[src/rtl/bsg_round_robin_merge_fifo.sv]
// Round-robin N-to-1 merge into a 2-entry output FIFO.
// Each cycle the FIFO has room, the first valid channel after the last winner
// is dequeued through yumi_o. Its data and channel index are written into the
// FIFO, which presents a valid/ready head to the consumer.
module bsg_round_robin_merge_fifo #(
    parameter int inputs_p = 4,
    parameter int width_p  = 8,
    localparam int tag_w   = (inputs_p > 1) ? $clog2(inputs_p) : 1
) (
    input  logic                        clk_i,
    input  logic                        reset_i,
    input  logic [inputs_p-1:0]         v_i,
    input  logic [inputs_p*width_p-1:0] data_i,
    output logic [inputs_p-1:0]         yumi_o,
    output logic                        v_o,
    output logic [width_p-1:0]          data_o,
    output logic [tag_w-1:0]            tag_o,
    input  logic                        ready_i
);

    logic [width_p-1:0] data_mem [2];
    logic [tag_w-1:0]   tag_mem  [2];
    logic               wptr_r;
    logic               rptr_r;
    logic [1:0]         count_r;
    logic [tag_w-1:0]   last_r;

    logic               grant_v;
    logic [tag_w-1:0]   grant_idx;
    logic [tag_w-1:0]   cand_idx;
    logic               can_enq;
    logic               do_enq;
    logic               do_deq;

    assign can_enq = (count_r != 2'd2);
    // Reset blocks the grant so that no producer loses an item while state is cleared.
    assign do_enq  = ~reset_i & can_enq & grant_v;
    assign v_o     = (count_r != 2'd0);
    assign do_deq  = v_o & ready_i;
    assign data_o  = data_mem[rptr_r];
    assign tag_o   = tag_mem[rptr_r];

    // Search from the channel after the last winner, wrapping; the first hit wins.
    always_comb begin
        grant_v   = 1'b0;
        grant_idx = '0;
        cand_idx  = '0;
        for (int i = 1; i <= inputs_p; i++) begin
            cand_idx = tag_w'((int'(last_r) + i) % inputs_p);
            if (!grant_v && v_i[cand_idx]) begin
                grant_v   = 1'b1;
                grant_idx = cand_idx;
            end
        end
    end

    // The dequeue strobe is the one-hot grant, issued only when the item is actually taken.
    always_comb begin
        yumi_o = '0;
        if (do_enq) begin
            yumi_o = inputs_p'(1) << grant_idx;
        end
    end

    // FIFO storage; contents need no reset because count gates visibility.
    always_ff @(posedge clk_i) begin
        if (do_enq) begin
            data_mem[wptr_r] <= data_i[grant_idx*width_p +: width_p];
            tag_mem[wptr_r]  <= grant_idx;
        end
    end

    // Pointers, occupancy and arbitration priority.
    always_ff @(posedge clk_i) begin
        if (reset_i) begin
            wptr_r  <= 1'b0;
            rptr_r  <= 1'b0;
            count_r <= 2'd0;
            last_r  <= tag_w'(inputs_p - 1);
        end else begin
            if (do_enq) begin
                wptr_r <= ~wptr_r;
                last_r <= grant_idx;
            end
            if (do_deq) begin
                rptr_r <= ~rptr_r;
            end
            case ({do_enq, do_deq})
                2'b10:   count_r <= count_r + 2'd1;
                2'b01:   count_r <= count_r - 2'd1;
                default: count_r <= count_r;
            endcase
        end
    end

endmodule

[config.mk]
export PLATFORM = ihp-sg13g2
export DESIGN_NAME = bsg_round_robin_merge_fifo
export DESIGN_NICKNAME = d
export VERILOG_FILES = /design/src/rtl/bsg_round_robin_merge_fifo.sv
export SDC_FILE = /design/constraint.sdc
export NUM_CORES = 1
export LEC_CHECK = 0
export BUFFER_PORTS_ARGS = -buffer_cell sg13g2_buf_2
export CORE_UTILIZATION = 35
export CTS_CLUSTER_DIAMETER = 120
export DETAILED_ROUTE_END_ITERATION = 10
export HOLD_SLACK_MARGIN = 0.12
export PLACE_DENSITY = 0.69
export SYNTH_ARGS = -nofsm -noshare
export SYNTH_HDL_FRONTEND = slang
export SYNTH_SLANG_ARGS = --single-unit
[constraint.sdc]
create_clock -name clk_i -period 1.2 [get_ports clk_i]
set_input_delay 0.12 -clock clk_i [delete_from_list [all_inputs] [get_ports clk_i]]
set_output_delay 0.12 -clock clk_i [all_outputs]
set_load 0.02 [all_outputs]
==> key figures, run 1 <==
Pwr
  – Gate power share: 28.9%
  – Power Density: 793 mW/mm2
  – Pint: 2270 uW
  – Clock network power share: 11.9%
  – Sequential Power Share: 59.2%
  – Total power draw: 2920 uW
  – Worst VDD drop: 3380 uV
  – Static Leak: 0.273 uW
  – Net Sw Frac: 22.2%
  – Sw power: 648 uW

Clock network
  – CTS tree: done
  – Worst-path clk slew: 0.05 ns
  – H-tree depth: 2
  – CTS Root Cell: buf_4
  – Clock sink count: 27
  – CTS Buf Count: 5
  – Clock Latency Late Sink: 0.20 ns
  – Clock Tree Buf Depth: 2

Cells and area
  – Final nets: 275
  – Layout area overhead: 30.9%
  – Diodes inserted: 0
  – Share of cells above drive strength 1: 31.5%
  – Finished Layout Cells: 235
  – Final core utilization: 47.4%

Route
  – Vias per inst: 5.03
  – DRC errors left: 0
  – DRT Pass-1 Iters: 4
  – First DRT Iteration DRCs: 38
  – Post-DRT Antenna Nets: 0
  – Avg WL per Cell: 23.0 um
  – Total wire length: 5410 um
  – Routed vias: 1,183

Global routing
  – Antenna violations before repair: 0
  – Gr usage total: 5.03%
  – First-pass GRT wire length: 8510 um
  – Pin count of the biggest net entering global routing: 8
  – Vias in the first global route: 1,334
  – Remaining Overflow, GRT: 0

Worst setup path
  – Worst Setup End Kind: register
  – WS Path Type: register to register
  – CP startpoint kind: register
  – FF-to-FF path depth: 6
  – Crit Path Max Fanout: 4
  – Arr. time, crit path: 1.30 ns
  – CP startpoint: last_r[1]$_SDFFE_PP1P_
  – WP data required: 1.28 ns
  – Critical R2R Launch: last_r[1]$_SDFFE_PP1P_
  – R2R Setup Slk: -0.03 ns
  – Reg2reg end: data_mem[1][7]$_DFFE_PP_

Synthesis
  – Area contributors post-synth: dfrbpq_1, mux2_1, mux4_1, a21oi_1, buf_8
  – Post-synth cell types: 28
  – Post-Synthesis Cell Area: 0.00281 mm2
  – Area fraction of the dominant cell type after synthesis: 47.1%
  – Cells after Synth: 131
  – Synth Area per Inst: 21.4 um2
  – Number of synthesized register bits: 27
  – Sequential cell area fraction in the yosys report: 47.1%
  – Post-synth top area cell: dfrbpq_1
  – Yosys warnings: 1

Floorplan
  – Well Taps: 0
  – Die height: 125 um
  – Chip width: 125 um
  – IO Pins: 54
  – Die ar.: 0.0155 mm2
  – Total core area: 0.00776 mm2
  – Initial core utilization: 36.2%
  – Rows: 23

Timing
  – Final setup fails: 13
  – Worst slew pin tran: 0.167 ns
  – Tmin final: 1.23 ns
  – Final Max Tran Viols: 0
  – Tcrit/Tclk final: 102%
  – Final setup skew: 0.00725 ns
  – Endpoints failing hold: 0
  – RSZ-0062 raised after global routing: yes
  – Fmax: 816 MHz
  – Setup ws final: -0.0258 ns
  – Slew HR: 93.3%
  – Max-fanout violation count: 0

Worst hold path
  – Min-delay src: reset_i
  – Worst Hold Class: primary input to register
  – Hold EP: last_r[0]$_SDFFE_PP1P_
  – Hold path depth: 3

Status
  – Failing checks: negative setup slack
  – Outcome: complete, but fails checks

Run
  – Max-cap check violation count: 0

Placed design
  – Placer Congestion: 0.498
  – Dpl cells: 223
  – Port Buffers: 53
  – Pre-CTS setup slack: -0.0412 ns
  – DPL Wire Length: 4480 um
area by class of cell:
type	count	area, um2
tie cells	27	196
repair buffers	80	715
clock inverters	1	5.44
flip-flops and latches	27	1320
fillers	475	4080
clock buffers	5	72.6
inverters	7	38.1
multi-input cells	88	1330
per-layer routing:
| layer | global-route usage, % | wire length (um) | share of wire (%) | vias up |
|---|---|---|---|---|
| Metal4 | 0 | 26 | 0.48 | 0 |
| Metal2 | 11.9 | 2810 | 52 | 496 |
| Metal1 | - | - | - | 680 |
| Metal5 | 0 | 0 | 0 | - |
| Metal3 | 8.59 | 2570 | 48 | 7 |
worst max path at each step:
stage | end | slack (ns) | depth (start not counted)
after floorplan | data_mem[0][0]$_DFFE_PP_ | 0.002 | 6
after global placement | data_mem[1][6]$_DFFE_PP_ | -0.008 | 7
after detailed placement | data_mem[0][2]$_DFFE_PP_ | -0.04 | 6
after CTS | data_mem[1][7]$_DFFE_PP_ | -0.02 | 6
after global routing | yumi_o[2] | -0.12 | 6
final | data_mem[1][7]$_DFFE_PP_ | -0.03 | 6
synth_stat cells (all sizes together):
| cell type | instances |
|---|---|
| mux2 | 29 |
| dfrbpq | 27 |
| a21oi | 10 |
| nor2 | 9 |
| buf | 8 |
| mux4 | 8 |
| inv | 7 |
| nor3 | 6 |
| o21ai | 5 |
| nor2b | 4 |
| and2 | 3 |
| nand2 | 3 |
| nand2b | 2 |
| a21o | 1 |
| a221oi | 1 |
| a22oi | 1 |
| nand3 | 1 |
| nor4 | 1 |
| or2 | 1 |
| or3 | 1 |
| tiehi | 1 |
| xnor2 | 1 |
| xor2 | 1 |
sequential cells by signal, summed over array words and instances (netlist names), named ones only:
signal    count
last_r        2
tag_mem       4
rptr_r        1
data_mem     16
count_r       2
wptr_r        1
logic make-up (layout without fill, tap and decap cells):
kind of cell	after synthesis	count (layout)	share of synthesized area, %
mux	37	37	29.6
simple gates	31	31	10.4
flops	27	27	47.1
compound gates	18	18	6.20
buf+inv	15	93	5.43
xor+xnor	2	2	1.03
other cells	1	27	0.258
worst max-delay path: stages, from the launching register on:
cell and delay, ns:
dfrbpq_2 0.21, mux2_1 0.17, and2_1 0.07, a221oi_1 0.11, buf_2 0.17, mux4_1 0.25, mux2_1 0.12
power by group through the flow:
stage	clock network (uW)	registers (uW)	logic, uW
after global routing	396	1750	924
after floorplan	0	1710	610
after detailed placement	0	1740	846
after CTS	359	1730	860
after global placement	0	1740	835
final	347	1730	843
cells in the final DEF, fill, tap and decap left out:
| cell type | Yosys | final |
|---|---|---|
| nand2b_1 | 2 | 2 |
| dfrbpq_1 | 27 | 26 |
| nor2b_2 | 2 | 2 |
| dfrbpq_2 | 0 | 1 |
| inv_1 | 7 | 8 |
| buf_4 | 0 | 7 |
| xor2_1 | 1 | 1 |
| dlygate4sd3_1 | 0 | 1 |
| nor2_1 | 9 | 9 |
| and2_2 | 1 | 1 |
| mux2_1 | 29 | 29 |
| or2_1 | 1 | 1 |
| nor2b_1 | 2 | 2 |
| nor4_2 | 1 | 1 |
| a21oi_1 | 10 | 10 |
| a221oi_1 | 1 | 1 |
| nor3_1 | 5 | 5 |
| nand2_1 | 3 | 3 |
| nor3_2 | 1 | 1 |
| nand3_1 | 1 | 1 |
| a21o_1 | 1 | 1 |
| and2_1 | 2 | 2 |
| tiehi | 1 | 27 |
| buf_1 | 1 | 16 |
| mux4_1 | 8 | 8 |
| or3_1 | 1 | 1 |
| o21ai_1 | 5 | 5 |
| xnor2_1 | 1 | 1 |
| a22oi_1 | 1 | 1 |
| buf_2 | 4 | 61 |
stage by stage:
stage / hold slack (ns) / setup TNS (ns) / area (um2)
after floorplan: 0.277 / 0 / 3000
after global routing: 0.142 / -1.54 / 3680
after CTS: 0.137 / -0.175 / 3670
after detailed placement: 0.296 / -0.280 / 3550
final: 0.140 / -0.189 / 3680
after global placement: 0.297 / -0.0568 / 3550
timing repair:
item / CTS / global route
setup buffers: 3 / 4
endpoints found under the setup margin: 19 / 20
pin swaps: 1 / 2
hold endpoints to repair: 5 / 0
hold buffers: 1 / 0
resized for setup: 2 / 1
Power figures use the tool's default switching activity.
==> run 2, diff against run 1 <==
==> constraint.sdc (replaced) <==
create_clock -name clk_i -period 1.2 [get_ports clk_i]
set_input_delay 0.24 -clock clk_i [delete_from_list [all_inputs] [get_ports clk_i]]
set_output_delay 0.24 -clock clk_i [all_outputs]
set_load 0.02 [all_outputs]
==> run 2 against run 1 <==
  * The flow still finishes with violations (negative setup slack)
  * Utilization is 1.8 points higher
  * Via count decreased by 0.68%
  * Global-route usage is 0.092 points lower
  * Wire length rose by 3.0%
  * Clock power down 2%
  * Setup slack got worse by 0.095 ns
  * Critical path type is now register to primary output
  * Critical endpoint is now yumi_o[2]
  * Largest power group unchanged
  * Highest routed layer unchanged
==> key figures, run 2 (synthesis gave the netlist of run 1 again) <==
Global routing
  – Antenna violations before repair: 0
  – Gr usage total: 4.94%
  – First-pass GRT wire length: 8450 um
  – Remaining Overflow, GRT: 0
  – Vias in the first global route: 1,302
  – Pin count of the biggest net entering global routing: 8

Route
  – DRT Pass-1 Iters: 4
  – Avg WL per Cell: 23.4 um
  – First DRT Iteration DRCs: 47
  – DRC errors left: 0
  – Post-DRT Antenna Nets: 0
  – Total wire length: 5570 um
  – Vias per inst: 4.94
  – Routed vias: 1,175

Clock network
  – H-tree depth: 2
  – Clock Latency Late Sink: 0.20 ns
  – Clock Tree Buf Depth: 2
  – CTS Root Cell: buf_4
  – Post-CTS Hold Buffers: 0
  – CTS tree: done
  – Clock sink count: 27
  – CTS Buf Count: 5
  – Worst-path clk slew: 0.05 ns

Timing
  – RSZ-0062 raised after global routing: yes
  – Endpoints failing hold: 0
  – Tmin final: 1.32 ns
  – Tcrit/Tclk final: 110%
  – Final setup fails: 20
  – Setup ws final: -0.121 ns
  – Max-fanout violation count: 0
  – Final setup skew: 0.00371 ns
  – WHS: 0.283 ns
  – Final Max Tran Viols: 0
  – Slew HR: 93.5%
  – Worst slew pin tran: 0.164 ns
  – Fmax: 757 MHz

Placed design
  – Dpl cells: 228
  – Port Buffers: 53
  – DPL Wire Length: 4610 um
  – Placer Congestion: 0.504
  – Pre-CTS setup slack: -0.141 ns

Cells and area
  – Commonest non-fill, non-tap cell in the layout: buf_2
  – Biggest regs: data_mem: 16 flops, tag_mem: 4 flops
  – Finished Layout Cells: 238
  – Final nets: 278
  – Largest register by flop count: data_mem
  – Diodes inserted: 0
  – Max FFs per register: 16
  – Layout filler cell count: 475
  – Most frequent cells in the layout: buf_2, mux2_1, tiehi
  – Share of cells above drive strength 1: 34.9%
  – Layout area overhead: 36.0%

Pwr
  – Power Density: 777 mW/mm2
  – Static Leak: 0.266 uW
  – Worst VDD drop: 4250 uV

Status
  – Failing checks: negative setup slack
  – Outcome: complete, but fails checks

Worst hold path
  – Worst Hold Class: primary input to register

Floorplan
  – Initial core utilization: 36.2%
  – IO Pins: 54
  – Total core area: 0.00776 mm2
  – Chip width: 125 um
  – Die ar.: 0.0155 mm2
  – Rows: 23
  – Well Taps: 0
  – Die height: 125 um

Worst setup path
  – Cell family with most CP delay: buffers and inverters
  – Crit path largest cell delay: 0.20 ns
  – Critical path's most frequent cell: buf_2
  – WS Path Type: register to primary output
  – WP data required: 0.96 ns
  – Critical Path, Cell by Cell: mux2_1, buf_1, a22oi_1, o21ai_1, buf_2, nor3_2, buf_2
  – Crit Path Max Fanout: 3
  – CP startpoint kind: register
  – Worst path bufs/invs: 3
  – Arr. time, crit path: 1.08 ns
  – Worst Setup End Kind: primary output
  – Slowest CP cell: dfrbpq_2

Run
  – Max-cap check violation count: 0
==> run 2: cell types whose count changed in the layout (fill, tap and decap cells not counted), sizes merged <==
cell	delta
buf	+4
dlygate4sd3	-1
==> run 2: worst reg2reg max path: cells and delay by family, from the launching register on <==
kind / cells / stage delay (ns)
buffers and inverters: 2 / 0.24
multiplexers: 3 / 0.50
AO/OA/AOI/OAI: 1 / 0.11
flip-flops: 1 / 0.20
AND/OR/NAND/NOR: 1 / 0.08
==> run 2: report_power, final <==
group,internal [uW],switching [uW],total [uW]
logic,539,365,904
clock network,157,182,339
registers,1620,104,1730
total,2320,651,2970
==> run 2: repair_timing <==
action | in CTS | in global routing
setup endpoints to repair | 20 | 28
pin swaps | 3 | 3
gates resized for setup | 12 | 5
setup buffers | 5 | 1
==> run 2: worst paths after layout <==
check                                         startpoint                        to  cells after the start  slack (ns)
worst max-delay path              last_r[1]$_SDFFE_PP1P_                 yumi_o[2]                      7       -0.12
worst min register to register  data_mem[0][2]$_DFFE_PP_  data_mem[0][2]$_DFFE_PP_                      1        0.32
worst max register to register    last_r[1]$_SDFFE_PP1P_  data_mem[0][2]$_DFFE_PP_                      7       -0.05
worst min-delay path                             ready_i   count_r[1]$_SDFFE_PP0P_                      3        0.28
==> run 2: metrics by stage <==
| step | cell area (um2) | util (%) | power [uW] | TNS (ns) |
|---|---|---|---|---|
| after floorplan | 3000 | - | 2320 | -0.0423 |
| after global placement | 3630 | 46.8 | 2590 | -2.12 |
| after detailed placement | 3630 | 46.8 | 2600 | -2.33 |
| after CTS | 3820 | 49.2 | 2990 | -0.711 |
| after global routing | 3820 | 49.2 | 3120 | -2.29 |
| final | 3820 | 49.2 | 2970 | -0.790 |
==> run 2: area by class of cell <==
class                   count  area (um2)  share of cell area, %
flip-flops and latches     27        1320                   34.7
tie cells                  27         196                   5.13
clock buffers               5        72.6                   1.90
repair buffers             83         838                   21.9
clock inverters             1        5.44                  0.142
multi-input cells          88        1350                   35.2
inverters                   7        38.1                  0.997
==> run 2: routing by layer <==
layer,vias up,wire [um],global-route usage [%]
Metal5,-,0,0
Metal3,10,2390,7.72
Metal1,690,-,-
Metal2,475,3140,12.7
Metal4,0,37,0
